This run uses the IHP SG13G2 PDK with a modified .lib file. The gates' delay, capacitance and power values were changed, so the results differ from those of the original IHP SG13G2. The other PDK files (.lef, .gds, wire RC) are unchanged.

File: config.mk
export PLATFORM = ihp-sg13g2
export DESIGN_NAME = pc_fetch_stage
export DESIGN_NICKNAME = d
export VERILOG_FILES = /design/src/rtl/cpu_pkg.sv /design/src/rtl/if_skid_reg.sv /design/src/rtl/pc_fetch_stage.sv
export SDC_FILE = /design/constraint.sdc
export NUM_CORES = 1
export LEC_CHECK = 0
export BUFFER_PORTS_ARGS = -buffer_cell sg13g2_buf_2
export CORE_ASPECT_RATIO = 0.9
export CORE_MARGIN = 20
export CORE_UTILIZATION = 54
export DETAILED_ROUTE_END_ITERATION = 8
export LIB_FILES = /design/modified/sg13g2_stdcell_typ_1p20V_25C.lib
export PLACE_DENSITY = 0.9
export SETUP_SLACK_MARGIN = 0.02
export SYNTH_ARGS = -nofsm -noshare
export SYNTH_HDL_FRONTEND = slang
export SYNTH_SLANG_ARGS = --single-unit
export TNS_END_PERCENT = 30
File: constraint.sdc
create_clock -name clk -period 1.5 [get_ports clk]
set_clock_uncertainty 0.15 [all_clocks]
set_input_delay 0.075 -clock clk [delete_from_list [all_inputs] [get_ports clk]]
set_output_delay 0.075 -clock clk [all_outputs]
set_load 0.05 [all_outputs]
File: src/rtl/cpu_pkg.sv
// Shared types and defaults for the fetch front end of the 32-bit MIPS pipeline.
// Latency: n/a (types, constants and a helper only).
// Backpressure: n/a.
package cpu_pkg;

  localparam logic [31:0] RESET_PC_DEF  = 32'h0000_0000;
  localparam logic [31:0] NOP_INSTR_DEF = 32'h0000_0000;

  // ISSUE: request on the bus; WAIT: one read outstanding; HOLD: response parked in skid.
  typedef enum logic [1:0] {
    ISSUE = 2'd0,
    WAIT  = 2'd1,
    HOLD  = 2'd2
  } fetch_state_e;

  typedef struct packed {
    logic        valid;
    logic [31:0] instr;
    logic [31:0] pc4;
  } if_id_t;

  // Sequential successor address; wraps modulo 2^32.
  function automatic logic [31:0] seq_pc(input logic [31:0] a);
    return a + 32'd4;
  endfunction

endpackage

File: src/rtl/if_skid_reg.sv
// One-entry {valid, instr, pc4} holding register with load and clear; used as IF/ID and as skid.
// Latency: one cycle from load_i to dat_o.
// Backpressure: none internally; the owner decides when to load or clear.
//
// Ports:
//   clk, rst_n   clock, asynchronous active-low reset
//   load_i       capture dat_i (wins over clr_i)
//   clr_i        drop the entry: valid=0, instr=CLR_INSTR, pc4 kept
//   dat_i        entry to capture
//   dat_o        held entry; dat_o.valid doubles as the not-empty flag
module if_skid_reg
  import cpu_pkg::*;
#(
  parameter logic [31:0] CLR_INSTR = NOP_INSTR_DEF
) (
  input  logic   clk,
  input  logic   rst_n,
  input  logic   load_i,
  input  logic   clr_i,
  input  if_id_t dat_i,
  output if_id_t dat_o
);

  if_id_t ent_q;

  always_ff @(posedge clk or negedge rst_n) begin
    if (!rst_n) begin
      ent_q <= '{valid: 1'b0, instr: CLR_INSTR, pc4: 32'h0};
    end else if (load_i) begin
      ent_q <= dat_i;
    end else if (clr_i) begin
      ent_q.valid <= 1'b0;
      ent_q.instr <= CLR_INSTR;
    end
  end

  assign dat_o = ent_q;

endmodule

File: src/rtl/pc_fetch_stage.sv
// PC register and instruction fetch: one imem read at a time, delivers {instr, pc+4} via IF/ID.
// Latency: zero-wait memory gives req at N, rvalid at N+1, if_valid at N+2 (1 instr / 2 cycles).
// Backpressure: stall holds IF/ID; a response arriving while IF/ID is held parks in a skid entry.
//
// Ports:
//   clk, rst_n                       clock, asynchronous active-low reset
//   next_pc, redirect                jump/taken-branch target and its strobe (highest priority)
//   stall                            hazard unit holds IF/ID
//   pc, pc4                          current fetch address and pc+4 (combinational)
//   imem_req/addr/ready              read request handshake (address = pc)
//   imem_rvalid/rdata                read response, one per accepted request
//   if_valid, if_instr, if_pc4       IF/ID register contents
module pc_fetch_stage
  import cpu_pkg::*;
#(
  parameter logic [31:0] RESET_PC  = RESET_PC_DEF,
  parameter logic [31:0] NOP_INSTR = NOP_INSTR_DEF
) (
  input  logic        clk,
  input  logic        rst_n,
  input  logic [31:0] next_pc,
  input  logic        redirect,
  input  logic        stall,
  output logic [31:0] pc,
  output logic [31:0] pc4,
  output logic        imem_req,
  output logic [31:0] imem_addr,
  input  logic        imem_ready,
  input  logic        imem_rvalid,
  input  logic [31:0] imem_rdata,
  output logic        if_valid,
  output logic [31:0] if_instr,
  output logic [31:0] if_pc4
);

  fetch_state_e state_q, state_d;
  logic         kill_q, kill_d;
  logic [31:0]  pc_q, pc_d;
  logic [31:0]  pc_plus4;

  if_id_t ifid_q, skid_q, rsp_ent, ifid_din;
  logic   ifid_load, ifid_clr, skid_load, skid_clr;
  logic   accept, consume;

  assign pc_plus4 = seq_pc(pc_q);
  assign accept   = imem_req && imem_ready;
  assign consume  = ifid_q.valid && !stall;
  assign rsp_ent  = '{valid: 1'b1, instr: imem_rdata, pc4: pc_plus4};

  always_ff @(posedge clk or negedge rst_n) begin
    if (!rst_n) begin
      state_q <= ISSUE;
      kill_q  <= 1'b0;
      pc_q    <= RESET_PC;
    end else begin
      state_q <= state_d;
      kill_q  <= kill_d;
      pc_q    <= pc_d;
    end
  end

  always_comb begin
    state_d   = state_q;
    kill_d    = kill_q;
    pc_d      = pc_q;
    ifid_load = 1'b0;
    ifid_clr  = consume;
    ifid_din  = rsp_ent;
    skid_load = 1'b0;
    skid_clr  = 1'b0;

    if (redirect) begin
      // Flush everything buffered; a read already in flight must be discarded on return.
      pc_d     = next_pc;
      ifid_clr = 1'b1;
      skid_clr = 1'b1;
      case (state_q)
        ISSUE: begin
          if (accept) begin
            state_d = WAIT;
            kill_d  = 1'b1;
          end
        end
        WAIT: begin
          if (imem_rvalid) begin
            state_d = ISSUE;
            kill_d  = 1'b0;
          end else begin
            kill_d = 1'b1;
          end
        end
        default: begin
          state_d = ISSUE;
          kill_d  = 1'b0;
        end
      endcase
    end else begin
      case (state_q)
        ISSUE: begin
          // rvalid here can only be a leftover from before reset; ignore it.
          if (accept) state_d = WAIT;
        end
        WAIT: begin
          if (imem_rvalid) begin
            if (kill_q) begin
              kill_d  = 1'b0;
              state_d = ISSUE;
            end else if (!ifid_q.valid || consume) begin
              ifid_load = 1'b1;
              pc_d      = pc_plus4;
              state_d   = ISSUE;
            end else begin
              // pc stays put until the parked word actually enters IF/ID.
              skid_load = 1'b1;
              state_d   = HOLD;
            end
          end
        end
        HOLD: begin
          if (consume && skid_q.valid) begin
            ifid_load = 1'b1;
            ifid_din  = skid_q;
            skid_clr  = 1'b1;
            pc_d      = pc_plus4;
            state_d   = ISSUE;
          end
        end
        default: begin
          state_d = ISSUE;
          kill_d  = 1'b0;
        end
      endcase
    end
  end

  if_skid_reg #(.CLR_INSTR(NOP_INSTR)) u_ifid (
    .clk    (clk),
    .rst_n  (rst_n),
    .load_i (ifid_load),
    .clr_i  (ifid_clr),
    .dat_i  (ifid_din),
    .dat_o  (ifid_q)
  );

  if_skid_reg #(.CLR_INSTR(NOP_INSTR)) u_skid (
    .clk    (clk),
    .rst_n  (rst_n),
    .load_i (skid_load),
    .clr_i  (skid_clr),
    .dat_i  (rsp_ent),
    .dat_o  (skid_q)
  );

  assign pc        = pc_q;
  assign pc4       = pc_plus4;
  assign imem_req  = (state_q == ISSUE);
  assign imem_addr = pc_q;
  assign if_valid  = ifid_q.valid;
  assign if_instr  = ifid_q.instr;
  assign if_pc4    = ifid_q.pc4;

endmodule
File: ihp-sg13g2_excerpts/config.mk
# Excerpt of ihp-sg13g2/config.mk
# The design's config.mk overrides what is set with ?=.
export DONT_USE_CELLS += \
sg13g2_lgcp_1 \
sg13g2_sighold \
sg13g2_slgcp_1 \
sg13g2_dfrbp_2
export IO_PLACER_V ?= Metal2
export IO_PLACER_H ?= Metal3
export CORE_MARGIN ?= 17.5
export PLACE_DENSITY ?= 0.65
export MIN_ROUTING_LAYER    ?= Metal2
export MAX_ROUTING_LAYER    ?= Metal5
File: ihp-sg13g2_excerpts/tech.lef
# Excerpt of ihp-sg13g2/lef/sg13g2_tech.lef
LAYER Metal1
  TYPE ROUTING ;
  DIRECTION HORIZONTAL ;
  PITCH 0.42 ;
  WIDTH 0.16 ;
END Metal1
LAYER Metal2
  TYPE ROUTING ;
  DIRECTION VERTICAL ;
  PITCH 0.48 ;
  WIDTH 0.20 ;
END Metal2
LAYER Metal3
  TYPE ROUTING ;
  DIRECTION HORIZONTAL ;
  PITCH 0.42 ;
  WIDTH 0.20 ;
END Metal3
LAYER Metal4
  TYPE ROUTING ;
  DIRECTION VERTICAL ;
  PITCH 0.48 ;
  WIDTH 0.20 ;
END Metal4
LAYER Metal5
  TYPE ROUTING ;
  DIRECTION HORIZONTAL ;
  PITCH 0.42 ;
  WIDTH 0.20 ;
END Metal5
# Excerpt of ihp-sg13g2/lef/sg13g2_stdcell.lef
SITE CoreSite
  CLASS CORE ;
  SIZE 0.48 BY 3.78 ;
END CoreSite
File: ihp-sg13g2_excerpts/setRC.tcl
# Excerpt of ihp-sg13g2/setRC.tcl
# kohm/um and pF/um, for estimates until the routed wires are extracted.
set_layer_rc -layer Metal2 -resistance 2.53519E-03 -capacitance 1.69121E-04
set_layer_rc -layer Metal3 -resistance 1.54329E-03 -capacitance 1.82832E-04
set_layer_rc -layer Metal4 -resistance 6.31424E-04 -capacitance 1.66454E-04
set_layer_rc -layer Metal5 -resistance 6.84051E-04 -capacitance 8.57431E-05
set_wire_rc -signal -resistance 2.07259E-03 -capacitance 1.73072E-04
set_wire_rc -clock -resistance 2.48603E-03 -capacitance 1.44812E-04
File: ihp-sg13g2_excerpts/modified/cells.lib
/* Modified .lib (not the original IHP SG13G2 values) */
/* Excerpt of the modified library that the flow read. It holds, for a selection of cell families,
   the type with the most instances after synthesis of run 1. It also covers part of the worst setup
   path after layout of run 1. Delay tables are given for some arcs of that path, cut to the rows
   and columns near its slews and loads. Further tables are examples, with their first few index
   points only. Other cells, attributes and tables are omitted. */
/* /design/modified/sg13g2_stdcell_typ_1p20V_25C.lib (modified) */
library (sg13g2_stdcell_typ_1p20V_25C) {
  delay_model : table_lookup;
  capacitive_load_unit (1,pf);
  leakage_power_unit : "1pW";
  time_unit : "1ns";
  voltage_unit : "1V";
  nom_voltage : 1.2;
  power_lut_template (POWER_7x7ds1) {
    variable_1 : input_transition_time;
    variable_2 : total_output_net_capacitance;
  }
  lu_table_template (TIMING_DELAY_7x7ds1) {
    variable_1 : input_net_transition;
    variable_2 : total_output_net_capacitance;
  }
  power_lut_template (passive_POWER_7x1ds1) {
    variable_1 : input_transition_time;
  }
  cell (sg13g2_a22oi_1) {
    area : 10.8486;
    cell_leakage_power : 126.367;
    pin (Y) {
      direction : "output";
      function : "!((A1*A2)+(B1*B2))";
      timing () {
        related_pin : "A1";
        timing_sense : negative_unate;
        timing_type : combinational;
        cell_rise (TIMING_DELAY_7x7ds1) {
          index_1 ("0.0186, 0.0966, 0.174");
          index_2 ("0.001, 0.0234");
          values ( \
            "0.037312, 0.128029", \
            "0.0565993, 0.151011", \
            "0.0680688, 0.17014" \
          );
        }
      }
      internal_power () {
        related_pin : "B2";
        rise_power (POWER_7x7ds1) {
          index_1 ("0.0186, 0.0966, 0.174");
          index_2 ("0.001, 0.0234");
          values ( \
            "0.00256344, 0.0028055", \
            "0.00230112, 0.00258151", \
            "0.00235303, 0.00256228" \
          );
        }
      }
    }
    pin (A1) {
      direction : "input";
      capacitance : 0.00263807;
      rise_capacitance : 0.00261848;
      fall_capacitance : 0.00265765;
    }
    pin (A2) {
      direction : "input";
      capacitance : 0.00263134;
      rise_capacitance : 0.002675;
      fall_capacitance : 0.00258768;
    }
    pin (B1) {
      direction : "input";
      capacitance : 0.00258219;
      rise_capacitance : 0.00269879;
      fall_capacitance : 0.0024656;
    }
    pin (B2) {
      direction : "input";
      capacitance : 0.00256308;
      rise_capacitance : 0.00261697;
      fall_capacitance : 0.0025092;
    }
  }
  cell (sg13g2_and2_1) {
    area : 9.072;
    cell_leakage_power : 158.251;
    pin (X) {
      direction : "output";
      function : "(A*B)";
    }
    pin (A) {
      direction : "input";
      capacitance : 0.00211032;
      rise_capacitance : 0.00211183;
      fall_capacitance : 0.00210881;
    }
    pin (B) {
      direction : "input";
      capacitance : 0.00210498;
      rise_capacitance : 0.00214928;
      fall_capacitance : 0.00206067;
    }
  }
  cell (sg13g2_and4_2) {
    area : 16.3296;
    pin (X) {
      direction : "output";
      function : "(A*B*C*D)";
      timing () {
        related_pin : "C";
        timing_sense : positive_unate;
        timing_type : combinational;
        cell_rise (TIMING_DELAY_7x7ds1) {
          index_1 ("0.0186, 0.0966");
          index_2 ("0.001, 0.0468");
          values ( \
            "0.14441, 0.231273", \
            "0.169931, 0.257434" \
          );
        }
      }
    }
    pin (A) {
      direction : "input";
      capacitance : 0.00197015;
      rise_capacitance : 0.00196291;
      fall_capacitance : 0.00197739;
    }
    pin (B) {
      direction : "input";
      capacitance : 0.00206884;
      rise_capacitance : 0.00210133;
      fall_capacitance : 0.00203636;
    }
    pin (C) {
      direction : "input";
      capacitance : 0.00206702;
      rise_capacitance : 0.0021072;
      fall_capacitance : 0.00202685;
    }
    pin (D) {
      direction : "input";
      capacitance : 0.00207259;
      rise_capacitance : 0.00212058;
      fall_capacitance : 0.00202461;
    }
  }
  cell (sg13g2_buf_1) {
    area : 7.2576;
    cell_leakage_power : 152.237;
    pin (X) {
      direction : "output";
      function : "A";
    }
    pin (A) {
      direction : "input";
      capacitance : 0.00199178;
      rise_capacitance : 0.0020176;
      fall_capacitance : 0.00196596;
    }
  }
  cell (sg13g2_buf_8) {
    area : 23.5872;
    pin (X) {
      direction : "output";
      function : "A";
      timing () {
        related_pin : "A";
        timing_sense : positive_unate;
        timing_type : combinational;
        cell_rise (TIMING_DELAY_7x7ds1) {
          index_1 ("0.0186, 0.0966, 0.174");
          index_2 ("0.001, 0.1872");
          values ( \
            "0.0430202, 0.0991075", \
            "0.0721324, 0.129125", \
            "0.0910725, 0.149577" \
          );
        }
      }
    }
    pin (A) {
      direction : "input";
      capacitance : 0.00753789;
      rise_capacitance : 0.00766379;
      fall_capacitance : 0.00741199;
    }
  }
  cell (sg13g2_dfrbpq_1) {
    area : 48.9888;
    cell_leakage_power : 479.885;
    pin (Q) {
      direction : "output";
      function : "IQ";
      timing () {
        related_pin : "CLK";
        timing_sense : non_unate;
        timing_type : rising_edge;
        cell_rise (TIMING_DELAY_7x7ds1) {
          index_1 ("0.0186, 0.0966");
          index_2 ("0.0234, 0.039, 0.0648");
          values ( \
            "0.155089, 0.18541, 0.235719", \
            "0.181791, 0.212194, 0.262252" \
          );
        }
      }
    }
    pin (CLK) {
      direction : "input";
      capacitance : 0.0025758;
      rise_capacitance : 0.0027615;
      fall_capacitance : 0.00235916;
      internal_power () {
        rise_power (passive_POWER_7x1ds1) {
          index_1 ("0.0186, 0.0966");
          values ( \
            "0.0125934, 0.012153" \
          );
        }
      }
    }
    pin (D) {
      direction : "input";
      capacitance : 0.00132025;
      rise_capacitance : 0.00131086;
      fall_capacitance : 0.00132964;
    }
    pin (RESET_B) {
      direction : "input";
      capacitance : 0.00473059;
      rise_capacitance : 0.00473983;
      fall_capacitance : 0.00472289;
    }
    ff (IQ,IQN) {
      clear : "RESET_B'";
      clocked_on : "CLK";
      next_state : "D";
    }
  }
  cell (sg13g2_inv_1) {
    area : 5.4432;
    cell_leakage_power : 63.0032;
    pin (Y) {
      direction : "output";
      function : "!(A)";
      timing () {
        related_pin : "A";
        timing_sense : negative_unate;
        timing_type : combinational;
        cell_rise (TIMING_DELAY_7x7ds1) {
          index_1 ("0.0186, 0.0966, 0.174");
          index_2 ("0.001, 0.0234");
          values ( \
            "0.0158348, 0.0653706", \
            "0.0306717, 0.0980818", \
            "0.0380837, 0.123993" \
          );
        }
      }
    }
    pin (A) {
      direction : "input";
      capacitance : 0.00275275;
      rise_capacitance : 0.00280243;
      fall_capacitance : 0.00270308;
    }
  }
  cell (sg13g2_mux2_1) {
    area : 18.144;
    cell_leakage_power : 216.778;
    pin (X) {
      direction : "output";
      function : "(!S*A0)+(S*A1)";
      timing () {
        related_pin : "A0";
        timing_sense : positive_unate;
        timing_type : combinational;
        cell_rise (TIMING_DELAY_7x7ds1) {
          index_1 ("0.0186, 0.0966");
          index_2 ("0.001, 0.0234");
          values ( \
            "0.0606548, 0.114873", \
            "0.08792, 0.142394" \
          );
        }
      }
    }
    pin (A0) {
      direction : "input";
      capacitance : 0.00255811;
      rise_capacitance : 0.00259717;
      fall_capacitance : 0.00251903;
    }
    pin (A1) {
      direction : "input";
      capacitance : 0.00265384;
      rise_capacitance : 0.00269275;
      fall_capacitance : 0.00261493;
    }
    pin (S) {
      direction : "input";
      capacitance : 0.00464629;
      rise_capacitance : 0.00468886;
      fall_capacitance : 0.00460371;
    }
  }
  cell (sg13g2_nand2_1) {
    area : 7.2576;
    cell_leakage_power : 103.182;
    pin (Y) {
      direction : "output";
      function : "!(A*B)";
    }
    pin (A) {
      direction : "input";
      capacitance : 0.00219331;
      rise_capacitance : 0.00222501;
      fall_capacitance : 0.00216161;
    }
    pin (B) {
      direction : "input";
      capacitance : 0.00226337;
      rise_capacitance : 0.00235298;
      fall_capacitance : 0.00217375;
    }
  }
  cell (sg13g2_nand4_1) {
    area : 10.8864;
    pin (Y) {
      direction : "output";
      function : "!(A*B*C*D)";
      timing () {
        related_pin : "C";
        timing_sense : negative_unate;
        timing_type : combinational;
        cell_fall (TIMING_DELAY_7x7ds1) {
          index_1 ("0.0966, 0.174");
          index_2 ("0.001, 0.0234");
          values ( \
            "0.101695, 0.278489", \
            "0.11908, 0.303775" \
          );
        }
      }
    }
    pin (A) {
      direction : "input";
      capacitance : 0.00218198;
      rise_capacitance : 0.00220588;
      fall_capacitance : 0.00215808;
    }
    pin (B) {
      direction : "input";
      capacitance : 0.00228786;
      rise_capacitance : 0.0023613;
      fall_capacitance : 0.0022144;
    }
    pin (C) {
      direction : "input";
      capacitance : 0.00230209;
      rise_capacitance : 0.0023852;
      fall_capacitance : 0.00221899;
    }
    pin (D) {
      direction : "input";
      capacitance : 0.0022795;
      rise_capacitance : 0.00237217;
      fall_capacitance : 0.00218684;
    }
  }
  cell (sg13g2_nor3_1) {
    area : 9.072;
    cell_leakage_power : 117.904;
    pin (Y) {
      direction : "output";
      function : "!(A+B+C)";
      timing () {
        related_pin : "A";
        timing_sense : negative_unate;
        timing_type : combinational;
        cell_rise (TIMING_DELAY_7x7ds1) {
          index_1 ("0.0186, 0.0966, 0.174");
          index_2 ("0.001, 0.0234");
          values ( \
            "0.0829079, 0.29765", \
            "0.110527, 0.327223", \
            "0.127301, 0.350658" \
          );
        }
      }
    }
    pin (A) {
      direction : "input";
      capacitance : 0.00225823;
      rise_capacitance : 0.0022276;
      fall_capacitance : 0.00228886;
    }
    pin (B) {
      direction : "input";
      capacitance : 0.00226669;
      rise_capacitance : 0.00225949;
      fall_capacitance : 0.00227391;
    }
    pin (C) {
      direction : "input";
      capacitance : 0.00217407;
      rise_capacitance : 0.00223214;
      fall_capacitance : 0.002116;
    }
  }
  cell (sg13g2_o21ai_1) {
    area : 9.072;
    cell_leakage_power : 103.845;
    pin (Y) {
      direction : "output";
      function : "!((A1+A2)*B1)";
      timing () {
        related_pin : "A1";
        timing_sense : negative_unate;
        timing_type : combinational;
        cell_rise (TIMING_DELAY_7x7ds1) {
          index_1 ("0.0186, 0.0966");
          index_2 ("0.001, 0.0234");
          values ( \
            "0.062831, 0.210209", \
            "0.0896274, 0.24067" \
          );
        }
      }
      internal_power () {
        related_pin : "B1";
        rise_power (POWER_7x7ds1) {
          index_1 ("0.0186, 0.0966, 0.174");
          index_2 ("0.001, 0.0234, 0.039");
          values ( \
            "0.00162257, 0.00211461, 0.00210731", \
            "0.00147563, 0.00188848, 0.00192582", \
            "0.00161769, 0.00174989, 0.00188053" \
          );
        }
      }
    }
    pin (A1) {
      direction : "input";
      capacitance : 0.00340527;
      rise_capacitance : 0.00349882;
      fall_capacitance : 0.00331171;
    }
    pin (A2) {
      direction : "input";
      capacitance : 0.00337401;
      rise_capacitance : 0.00356282;
      fall_capacitance : 0.0031852;
    }
    pin (B1) {
      direction : "input";
      capacitance : 0.00324173;
      rise_capacitance : 0.00333262;
      fall_capacitance : 0.00315084;
    }
  }
  cell (sg13g2_or2_1) {
    area : 9.072;
    cell_leakage_power : 98.8097;
    pin (X) {
      direction : "output";
      function : "(A+B)";
      timing () {
        related_pin : "A";
        timing_sense : positive_unate;
        timing_type : combinational;
        cell_rise (TIMING_DELAY_7x7ds1) {
          index_1 ("0.0186, 0.0966");
          index_2 ("0.001, 0.0234");
          values ( \
            "0.0586214, 0.127235", \
            "0.0972716, 0.166429" \
          );
        }
      }
    }
    pin (A) {
      direction : "input";
      capacitance : 0.00278969;
      rise_capacitance : 0.00277901;
      fall_capacitance : 0.00280035;
    }
    pin (B) {
      direction : "input";
      capacitance : 0.00259575;
      rise_capacitance : 0.00265432;
      fall_capacitance : 0.00253716;
    }
  }
  cell (sg13g2_xnor2_1) {
    area : 14.5152;
    cell_leakage_power : 239.563;
    pin (Y) {
      direction : "output";
      function : "!(A^B)";
      timing () {
        related_pin : "B";
        timing_sense : non_unate;
        timing_type : combinational;
        cell_rise (TIMING_DELAY_7x7ds1) {
          index_1 ("0.0966, 0.174, 0.3294");
          index_2 ("0.001, 0.0234");
          values ( \
            "0.0603513, 0.172978", \
            "0.0745497, 0.200398", \
            "0.0937664, 0.248398" \
          );
        }
      }
    }
    pin (A) {
      direction : "input";
      capacitance : 0.00612775;
      rise_capacitance : 0.00616393;
      fall_capacitance : 0.00609157;
    }
    pin (B) {
      direction : "input";
      capacitance : 0.00554626;
      rise_capacitance : 0.00556947;
      fall_capacitance : 0.00552304;
    }
  }
}
# results with the modified .lib
Use of the excerpt's cells after synthesis of run 1
instances and area
  cell type                      number  area (um2)
  dfrbpq_1                       165     8083.2
  o21ai_1                        134     1215.6
  inv_1                          94      511.7
  buf_1                          83      602.4
  a22oi_1                        71      770.3
  nand2_1                        71      515.3
  xnor2_1                        31      450.0
  nor3_1                         19      172.4
  mux2_1                         17      308.4
  nand4_1                        12      130.6
  and2_1                         11      99.8
  buf_8                          6       141.5
  or2_1                          5       45.4
  types not in the excerpt (18)  168     1801.7
  all cells                      887     14848.2

Worst setup path after layout of run 1, arc by arc
Loads are pin plus wire capacitance. Wire resistance can move a delay away from a plain table lookup.

launch
  kind = register -> output
  launch clock arrival = 0.2582 ns

arcs
  cell type  arc       transitions   input wire delay (ns)  slew at the input (ns)  fanout  load capacitance (pF)  cell delay (ns)
  dfrbpq_1   CLK to Q  rise to rise  0.0000                 0.0192                  6       0.0314                 0.1708
  and3_2     B to X    rise to rise  0.0001                 0.0931                  6       0.0216                 0.1690
  and4_2     C to X    rise to rise  0.0003                 0.0598                  7       0.0371                 0.2258
  nand4_1    C to Y    rise to fall  0.0012                 0.0974                  2       0.0168                 0.2266
  xnor2_1    B to Y    fall to rise  0.0003                 0.2083                  2       0.0206                 0.1942
  buf_8      A to X    rise to rise  0.0004                 0.1737                  1       0.0616                 0.1090

at the end point
  arrival time = 1.3581 ns
  data required time = 1.2750 ns
  slack = -0.0831 ns

# results with the modified .lib
==> summary.txt, run 1 <==
CP Class: reg2out
Simple logic cell fraction of the synthesized area: 0.140
Cell taking the most area after synthesis: dfrbpq_1
Clk sinks: 165
Placer Congestion: 0.598
Starting Density: 0.564
Main flop type after synthesis: dfrbpq_1
Final period util: 1.06
Via count: 8287
Final WS setup: -83.1 ps
Minimum clock period after layout: 1580 ps
Area growth syn-to-layout: 34.8%
Leakage power: 0.706 uW
Power Density: 737 nW/um2
Antenna diodes: 0
Startpoint types: register
Endpoint class of the critical path: primary output
Cell with the most instances after synthesis: dfrbpq_1
Drt pass-1 iters: 4
Worst-skew pair later-pin latency: 260 ps
Tapcells: 0
Netlist Area Pre-Place: 14900 um2
Slew Limit Fails: 0
CTS tree: built
Worst vdd ir: 19800 uV
Syn_nets: 957
CTS Buffer Depth: 3
Die Ht: 197 um
Layout cell share with drive strength beyond 1: 0.248
# IOs: 232
R2R Setup Slk: 60 ps
Area of the multi-input gates: 5250 um2
Die X: 215 um
Post-synthesis mux area share: 0.0208
Largest family of logic cells by synthesized area: compound AO/OA/AOI/OAI gates
Min-Delay Path Class: reg2reg
Final setup fails: 2
Vias in the first global route: 7766
Residual DRC count: 0
Xor/xnor cell area share of the yosys netlist: 0.0430
Vias/cell: 6.42
HPWL Detailed: 28.0 mm
IO Port Bufs: 231
Worst Path Max Fanout: 7
Drt wl/cell: 31.5 um
Post-synthesis compound-gate area fraction: 0.148
# rows: 40
Die area: 42400 um2
# nets final: 1357
Root Buffer: buf_8
Max cap viols: 0
Worst hold slack: 58.4 ps
Sequential cell area fraction in the yosys report: 0.544
Main area contributors after synthesis: dfrbpq_1 54%, o21ai_1 8.2%, a22oi_1 5.2%
F_max: 632 MHz
Failing checks: max-fanout violations, negative setup slack
Synth Register Bits: 165
Slew @ Worst Pin: 352 ps
Core Util, Final: 0.760
Cells after synthesis: 887
First-pass GRT wire length: 58.1 mm
Most frequent cells after synthesis: 165 x dfrbpq_1, 134 x o21ai_1, 94 x inv_1
Global route total overflow: 0
CORE AREA: 26300 um2
Number of warnings issued by yosys: 1
Synth unique cells: 31
Max H-tree Level: 5
Share of the synthesized area in the top cell type: 0.544
Register area: 8100 um2
Inserted Clock Buffers: 49
Max-fanout violation count: 1
Antenna Nets Post-Route: 0
Unrepaired setup endpoints after global routing: true
CTS clk-pin slew, worst paths: 20 ps
All-Layer GR Usage: 0.120
Status: finished, violations left
Hold Fails Final Rpt: 0
Initial drt markers: 664
Max_slew headroom: 0.860
Worst endpoint required time: 1270 ps
Largest net degree at the start of global routing: 17
Total Routed Length: 40.6 mm
Fillers: 963
Syn_area_per_cell: 16.7 um2
Initial antenna violation count: 0
Critical Path AT: 1360 ps
layer usage:
metal	track usage	part of all wire	routed length [um]	vias to the layer above
Metal5	0	0.00022	9	-
Metal4	0.0121	0.073	2960	6
Metal3	0.179	0.42	17100	445
Metal2	0.305	0.51	20500	3895
Metal1	-	-	-	3941
sequential cells by signal, indices dropped and copies added, names as in the netlist:
name,count
imem_addr,32
kill_q,1
state_q,2
u_ifid.dat_o,65
u_skid.dat_o,65
power breakdown:
group	total [uW]	switching, uW	internal [uW]
logic	2810	2040	774
registers	8000	276	7720
clock network	3950	1380	2560
layout make-up:
cell class	instances	area share
sequential	165	0.405
multi-input combinational	513	0.262
timing repair buffer	464	0.230
clock buffer	49	0.0752
inverter	94	0.0256
clock inverter	5	0.00136
critical path, stage by stage, from the launching register on:
cell and delay (ps):
dfrbpq_1 170, and3_2 170, and4_2 230, nand4_1 230, xnor2_1 190, buf_8 110
kinds of logic after synthesis:
| logic type | Yosys count |
|---|---|
| AO/OA/AOI/OAI | 221 |
| flip-flops | 165 |
| XOR/XNOR | 44 |
| multiplexers | 17 |
| AND/OR/NAND/NOR | 231 |
| buffers and inverters | 209 |
through the flow:
step | cell area, um2 | setup slack [ps] | setup TNS (ps) | total power, uW | cells
5_1_grt | 20000 | -137 | -604 | 15200 | 1290
3_5_place_dp | 16800 | 129 | 0 | 10600 | 1121
6_report | 20000 | -83.1 | -85.9 | 14800 | 1290
4_1_cts | 19700 | -32.9 | -83.4 | 14600 | 1261
3_3_place_gp | 16800 | 200 | 0 | 10500 | 1121
2_1_floorplan | 14900 | 22.2 | 0 | 9730 | 887
cells in the final DEF (no fill, tap or decap), types with 15 or more instances in the layout:
cell type | synthesis | routed
mux2_1 | 17 | 17
nor3_1 | 19 | 18
buf_1 | 83 | 143
dfrbpq_1 | 165 | 153
dlygate4sd3_1 | 0 | 74
xnor2_1 | 31 | 31
nand2_1 | 71 | 70
o21ai_1 | 134 | 134
nand3_1 | 49 | 49
inv_1 | 94 | 99
buf_8 | 6 | 36
buf_4 | 3 | 15
buf_2 | 22 | 229
a22oi_1 | 71 | 71
buf_16 | 1 | 16
repair_timing:
| item | CTS | global route |
|---|---|---|
| gates resized for setup | 14 | 33 |
| pin swaps | 13 | 17 |
| setup buffers | 12 | 29 |
| setup endpoints to repair | 18 | 22 |
| endpoints found under the hold margin | 107 | 0 |
| hold buffers | 74 | 0 |
final timing paths:
path                                           endpoint                          from  cells past startpoint
min in group asynchronous     imem_addr[22]$_DFFE_PN0P_                         rst_n                      3
max                                             pc4[31]     imem_addr[12]$_DFFE_PN0P_                      5
min reg2reg                u_skid.dat_o[17]$_DFFE_PN0P_  u_skid.dat_o[17]$_DFFE_PN0P_                      2
max reg2reg                   imem_addr[31]$_DFFE_PN0P_        state_q[0]$_DFFE_PN0P_                      6
min                        u_skid.dat_o[17]$_DFFE_PN0P_  u_skid.dat_o[17]$_DFFE_PN0P_                      2
max in group asynchronous   u_skid.dat_o[9]$_DFFE_PN0P_                         rst_n                      5
Note: power is estimated with default switching activity, not from simulation.
==> run 2, diff against run 1 <==
--- a/config.mk
+++ b/config.mk
@@ -10,6 +10,7 @@
 export CORE_MARGIN = 20
-export CORE_UTILIZATION = 54
+export CORE_UTILIZATION = 55
+export CTS_CLUSTER_SIZE = 8
 export DETAILED_ROUTE_END_ITERATION = 8
 export LIB_FILES = /design/modified/sg13g2_stdcell_typ_1p20V_25C.lib
-export PLACE_DENSITY = 0.9
+export PLACE_DENSITY = 0.91
 export SETUP_SLACK_MARGIN = 0.02
@@ -17,2 +18,3 @@
 export SYNTH_HDL_FRONTEND = slang
+export SYNTH_HIERARCHICAL = 1
 export SYNTH_SLANG_ARGS = --single-unit
==> constraint.sdc (replaced) <==
create_clock -name clk -period 1.5 [get_ports clk]
set_clock_uncertainty 0.15 [all_clocks]
set_input_delay 0.15 -clock clk [delete_from_list [all_inputs] [get_ports clk]]
set_output_delay 0.15 -clock clk [all_outputs]
set_load 0.05 [all_outputs]
# results with the modified .lib
==> summary.txt, run 2 <==
First-pass GRT wire length: 59.5 mm
Cell with the most instances after synthesis: dfrbpq_1
Global route total overflow: 0
Total Routed Length: 41.7 mm
TNS Setup: -248 ps
Cells after synthesis: 796
Synth Register Bits: 165
Die X: 218 um
Cell taking the most area after synthesis: dfrbpq_1
Die area: 43500 um2
Endpoint class of the critical path: primary output
Initial antenna violation count: 0
CTS clk-pin slew, worst paths: 20 ps
Sequential cell area fraction in the yosys report: 0.517
Residual DRC count: 0
Root Buffer: buf_8
Worst vdd ir: 9210 uV
Number of warnings issued by yosys: 5
F_max: 640 MHz
Main flop type after synthesis: dfrbpq_1
Vias/cell: 6.35
CORE AREA: 27500 um2
Most frequent cells in the layout: 245 x buf_2, 158 x buf_1, 142 x dfrbpq_1
Max cap viols: 0
Crit-path slowest cell: nand4_1
Antenna diodes: 0
Initial drt markers: 584
Clk sinks: 165
Max H-tree Level: 5
# nets final: 1302
Vias in the first global route: 7624
Worst Path Max Fanout: 5
Placement Setup Slack: 89.0 ps
Synth unique cells: 33
Inserted Clock Buffers: 49
Most frequent cells after synthesis: 165 x dfrbpq_1, 130 x mux2_1, 77 x and2_1
Worst endpoint required time: 1200 ps
Drt wl/cell: 33.7 um
Unrepaired setup endpoints after global routing: true
Critical Path AT: 1260 ps
CP Class: reg2out
Max-fanout violation count: 1
Tapcells: 0
Final WS setup: -61.5 ps
Core Util, Final: 0.768
Slew @ Worst Pin: 291 ps
IO Port Bufs: 231
Share of the synthesized area in the top cell type: 0.517
Min-Delay Path Class: in2async
CTS tree: built
Status: finished, violations left
Main area contributors after synthesis: dfrbpq_1 52%, mux2_1 15%, a21o_1 5.5%
Antenna Nets Post-Route: 0
Crit-path max cell delay: 150 ps
Failing checks: max-fanout violations, negative setup slack
Syn_area_per_cell: 19.6 um2
Worst-skew pair later-pin latency: 260 ps
Worst hold slack: 25.2 ps
Die Ht: 200 um
Netlist Area Pre-Place: 15600 um2
Drt pass-1 iters: 5
Final setup fails: 11
Commonest non-fill, non-tap cell in the layout: buf_2
Via count: 7859
# IOs: 232
HPWL Detailed: 27.0 mm
Area growth syn-to-layout: 34.9%
Slew Limit Fails: 0
Startpoint types: register
Register area: 8120 um2
Minimum clock period after layout: 1560 ps
Starting Density: 0.569
Fillers: 967
Final period util: 1.04
Cells along the critical path: nand4_1, nor4_2, buf_2, buf_1, nand3_1, buf_2, xnor2_1, buf_8
Placed cells: 1030
CTS Buffer Depth: 3
Layout cell share with drive strength beyond 1: 0.284
Area of the multi-input gates: 6500 um2
Leakage power: 0.730 uW
# rows: 41
Power Density: 712 nW/um2
All-Layer GR Usage: 0.121
Largest net degree at the start of global routing: 17
Max_slew headroom: 0.884
Final Non-Filler Cells: 1238
Hold Fails Final Rpt: 0
Placer Congestion: 0.560
Most frequent cell on the critical path: buf_2
==> run 2: changes by cell type after synthesis, moves of 7 or more <==
cell      change
buf_4         +7
and2_1       +66
nand3_1      -29
nand2_1      -23
a22oi_1      -65
a221oi_1      -7
buf_1        -19
o21ai_1     -107
a21o_1       +63
inv_1        -86
mux2_1      +113
==> run 2: logic make-up (layout without fill, tap and decap cells) <==
family / Yosys count / in the layout / synth area share
flops: 165 / 165 / 0.517
other cells: 1 / 2 / 0.000464
mux: 130 / 130 / 0.151
compound gates: 103 / 103 / 0.0766
xor+xnor: 46 / 46 / 0.0427
simple gates: 240 / 240 / 0.143
buf+inv: 111 / 552 / 0.0689
==> run 2: through the flow <==
step | area, um2 | total power [uW]
2_1_floorplan | 15700 | 9950
3_3_place_gp | 17600 | 10700
3_5_place_dp | 17600 | 10800
4_1_cts | 20800 | 14900
5_1_grt | 21100 | 15400
6_report | 21100 | 15000
==> run 2: area by class of cell <==
class | instances | area share
clock buffer | 52 | 0.0724
clock inverter | 5 | 0.00129
inverter | 8 | 0.00207
multi-input combinational | 519 | 0.309
sequential | 165 | 0.386
tie | 2 | 0.000689
timing repair buffer | 487 | 0.230
==> run 2: per-layer routing <==
metal   global-route usage  share of wire  vias up  routed length [um]
Metal1                   -              -     3702                   -
Metal2               0.321           0.53     3763               22000
Metal3               0.172           0.40      390               16800
Metal4              0.0103          0.067        4                2810
Metal5                   0        0.00067        -                  28
==> run 2: what timing repair did <==
item,4_1_cts,5_1_grt
hold endpoints to repair,92,0
resized for setup,30,11
setup buffers,46,41
endpoints found under the setup margin,19,39
pin swaps,25,18
hold buffers,70,0
==> run 2: final timing paths <==
kind | start | endpoint | slack, ps | cells past startpoint
worst max register to register | imem_addr[23]$_DFFE_PN0P_ | u_ifid/dat_o[26]$_DFFE_PN0P_ | -30 | 15
min in group clk | imem_ready | kill_q$_DFFE_PN0P_ | 40 | 4
worst min register to register | u_ifid/dat_o[33]$_DFFE_PN0P_ | u_ifid/dat_o[33]$_DFFE_PN0P_ | 60 | 1
max in group asynchronous | rst_n | u_ifid/dat_o[16]$_DFFE_PN0P_ | 840 | 4
worst max-delay path | imem_addr[23]$_DFFE_PN0P_ | pc4[30] | -60 | 8
worst min-delay path | rst_n | imem_addr[27]$_DFFE_PN0P_ | 30 | 2
==> run 2: report_power, final <==
group / total, uW / internal [uW] / switching, uW
Sequential: 8050 / 7780 / 274
Combinational: 2950 / 985 / 1960
Clock: 4010 / 2580 / 1420
==> run 2: critical path: cells and delay by family, from the launching register on <==
family | cells | cell delay, ps
xor+xnor | 1 | 150
simple gates | 3 | 370
flops | 1 | 140
buf+inv | 4 | 350
==> run 3, diff against run 2 <==
CELL_PAD_IN_SITES_DETAIL_PLACEMENT = 1   (was not set)
CELL_PAD_IN_SITES_GLOBAL_PLACEMENT = 2   (was not set)
CORE_UTILIZATION = 37   (was 55)
PLACE_DENSITY = 0.9   (was 0.91)
SKIP_LAST_GASP = 1   (was not set)
# results with the modified .lib
==> summary.txt, run 3 (synthesis gave the netlist of run 2 again) <==
Status: finished, violations left
Failing checks: max-fanout violations, negative setup slack
Residual DRC count: 0
CP Class: reg2out
Initial drt markers: 315
Area growth syn-to-layout: 35.3%
Via count: 7338
Layout cell share with drive strength beyond 1: 0.293
Commonest non-fill, non-tap cell in the layout: buf_2
CTS Buffer Depth: 3
First-pass GRT wire length: 62.8 mm
F_max: 631 MHz
Max cap viols: 0
Vias/cell: 5.95
Antenna Nets Post-Route: 0
Metal4 routed WL: 1.26 mm
Die Ht: 235 um
Drt wl/cell: 35.0 um
Inserted Clock Buffers: 49
Global route total overflow: 0
Max-fanout violation count: 1
Critical Path AT: 1290 ps
Overall Power: 15100 uW
Combinational Power Share: 0.196
CTS tree: built
Min-Delay Path Class: reg2reg
Core Util, Final: 0.518
Die X: 257 um
Antenna diodes: 0
CTS clk-pin slew, worst paths: 20 ps
Placer Congestion: 0.521
Most frequent cells in the layout: 245 x buf_2, 145 x buf_1, 142 x dfrbpq_1
Worst endpoint required time: 1200 ps
Max H-tree Level: 5
Net Sw Frac: 0.246
Placement Setup Slack: 38.8 ps
# nets final: 1296
Tapcells: 0
Final period util: 1.06
Final WS setup: -85.3 ps
Endpoint class of the critical path: primary output
Vias in the first global route: 7967
Sequential power share: 0.535
All-Layer GR Usage: 0.0923
DRT Metal2 WL: 23.4 mm
Hold Fails Final Rpt: 0
# rows: 50
Starting Density: 0.383
Switch Pwr: 3700 uW
Minimum clock period after layout: 1590 ps
Power Density: 713 nW/um2
Root Buffer: buf_8
Worst vdd ir: 9760 uV
Max_slew headroom: 0.879
Worst hold slack: 56.1 ps
Fillers: 2630
Die area: 60300 um2
Final setup fails: 15
Slew Limit Fails: 0
TNS Setup: -490 ps
Initial antenna violation count: 0
Unrepaired setup endpoints after global routing: true
Drt pass-1 iters: 4
Startpoint types: register
Leakage power: 1.55 uW
Largest net degree at the start of global routing: 17
Clk sinks: 165
CORE AREA: 40800 um2
Worst Path Max Fanout: 6
Clock network fraction of design power: 0.269
IO Port Bufs: 231
Total Routed Length: 43.2 mm
Worst-skew pair later-pin latency: 270 ps
HPWL Detailed: 31.6 mm
Cell Int Power: 11400 uW
# IOs: 232
Slew @ Worst Pin: 303 ps
DR WL Metal3: 18.5 mm
run 3: changes by cell type in the layout (fill, tap and decap cells not counted):
cell / change
buf_1: -13
nor3_2: +1
buf_4: +3
dlygate4sd3_1: +1
and4_2: +1
buf_8: +4
nor3_1: -1
and4_1: -1
run 3: cell type report:
type                       count  area, um2  share of cell area
clock buffer                  53       1530              0.0725
clock inverter                 5       27.2             0.00129
inverter                       8       43.5             0.00206
multi-input combinational    519       6510               0.308
sequential                   165       8120               0.384
tie                            2       14.5            0.000686
timing repair buffer         481       4890               0.231
run 3: worst paths after layout:
path,slack [ps],start,cells after the start,endpoint
max in group asynchronous,550,rst_n,5,u_skid/dat_o[51]$_DFFE_PN0P_
max,-90,imem_addr[20]$_DFFE_PN0P_,8,pc4[24]
min reg2reg,60,u_ifid/dat_o[40]$_DFFE_PN0P_,1,u_ifid/dat_o[40]$_DFFE_PN0P_
min,60,u_ifid/dat_o[40]$_DFFE_PN0P_,1,u_ifid/dat_o[40]$_DFFE_PN0P_
min in group asynchronous,220,rst_n,2,u_ifid/dat_o[6]$_DFFE_PN0P_
max reg2reg,-10,imem_addr[20]$_DFFE_PN0P_,14,u_ifid/dat_o[23]$_DFFE_PN0P_
run 3: what timing repair did:
action | 4_1_cts | 5_1_grt
endpoints found under the setup margin | 19 | 37
hold endpoints to repair | 100 | 0
hold buffers | 71 | 0
pin swaps | 22 | 20
setup buffers | 57 | 21
resized for setup | 32 | 12
run 3: power by group through the flow:
stage	combinational, uW	sequential (uW)	clock (uW)
detailed placement	2730	8110	0
global route	3110	8130	4290
finish	2950	8070	4050
CTS	2930	8060	4070
global placement	2710	8090	0
floorplan	1060	8890	0
run 3: critical path, stage by stage (launching register included):
cell      delay, ps
dfrbpq_2        160
nand3_1         130
buf_2            90
buf_1            60
or4_1           180
buf_2            80
nor2_2           80
xor2_1          160
buf_8            90
run 3: layer usage:
metal   GRT usage  part of all wire  vias to the layer above
Metal2      0.236              0.54                     3507
Metal4    0.00254             0.029                        0
Metal5          0                 0                        -
Metal1          -                 -                     3701
Metal3      0.141              0.43                      130
run 3: through the flow:
stage          instance area (um2)  std cells
3_5_place_dp                 17700       1036
4_1_cts                      21000       1222
2_1_floorplan                15700        797
6_report                     21100       1233
3_3_place_gp                 17700       1036
5_1_grt                      21100       1233
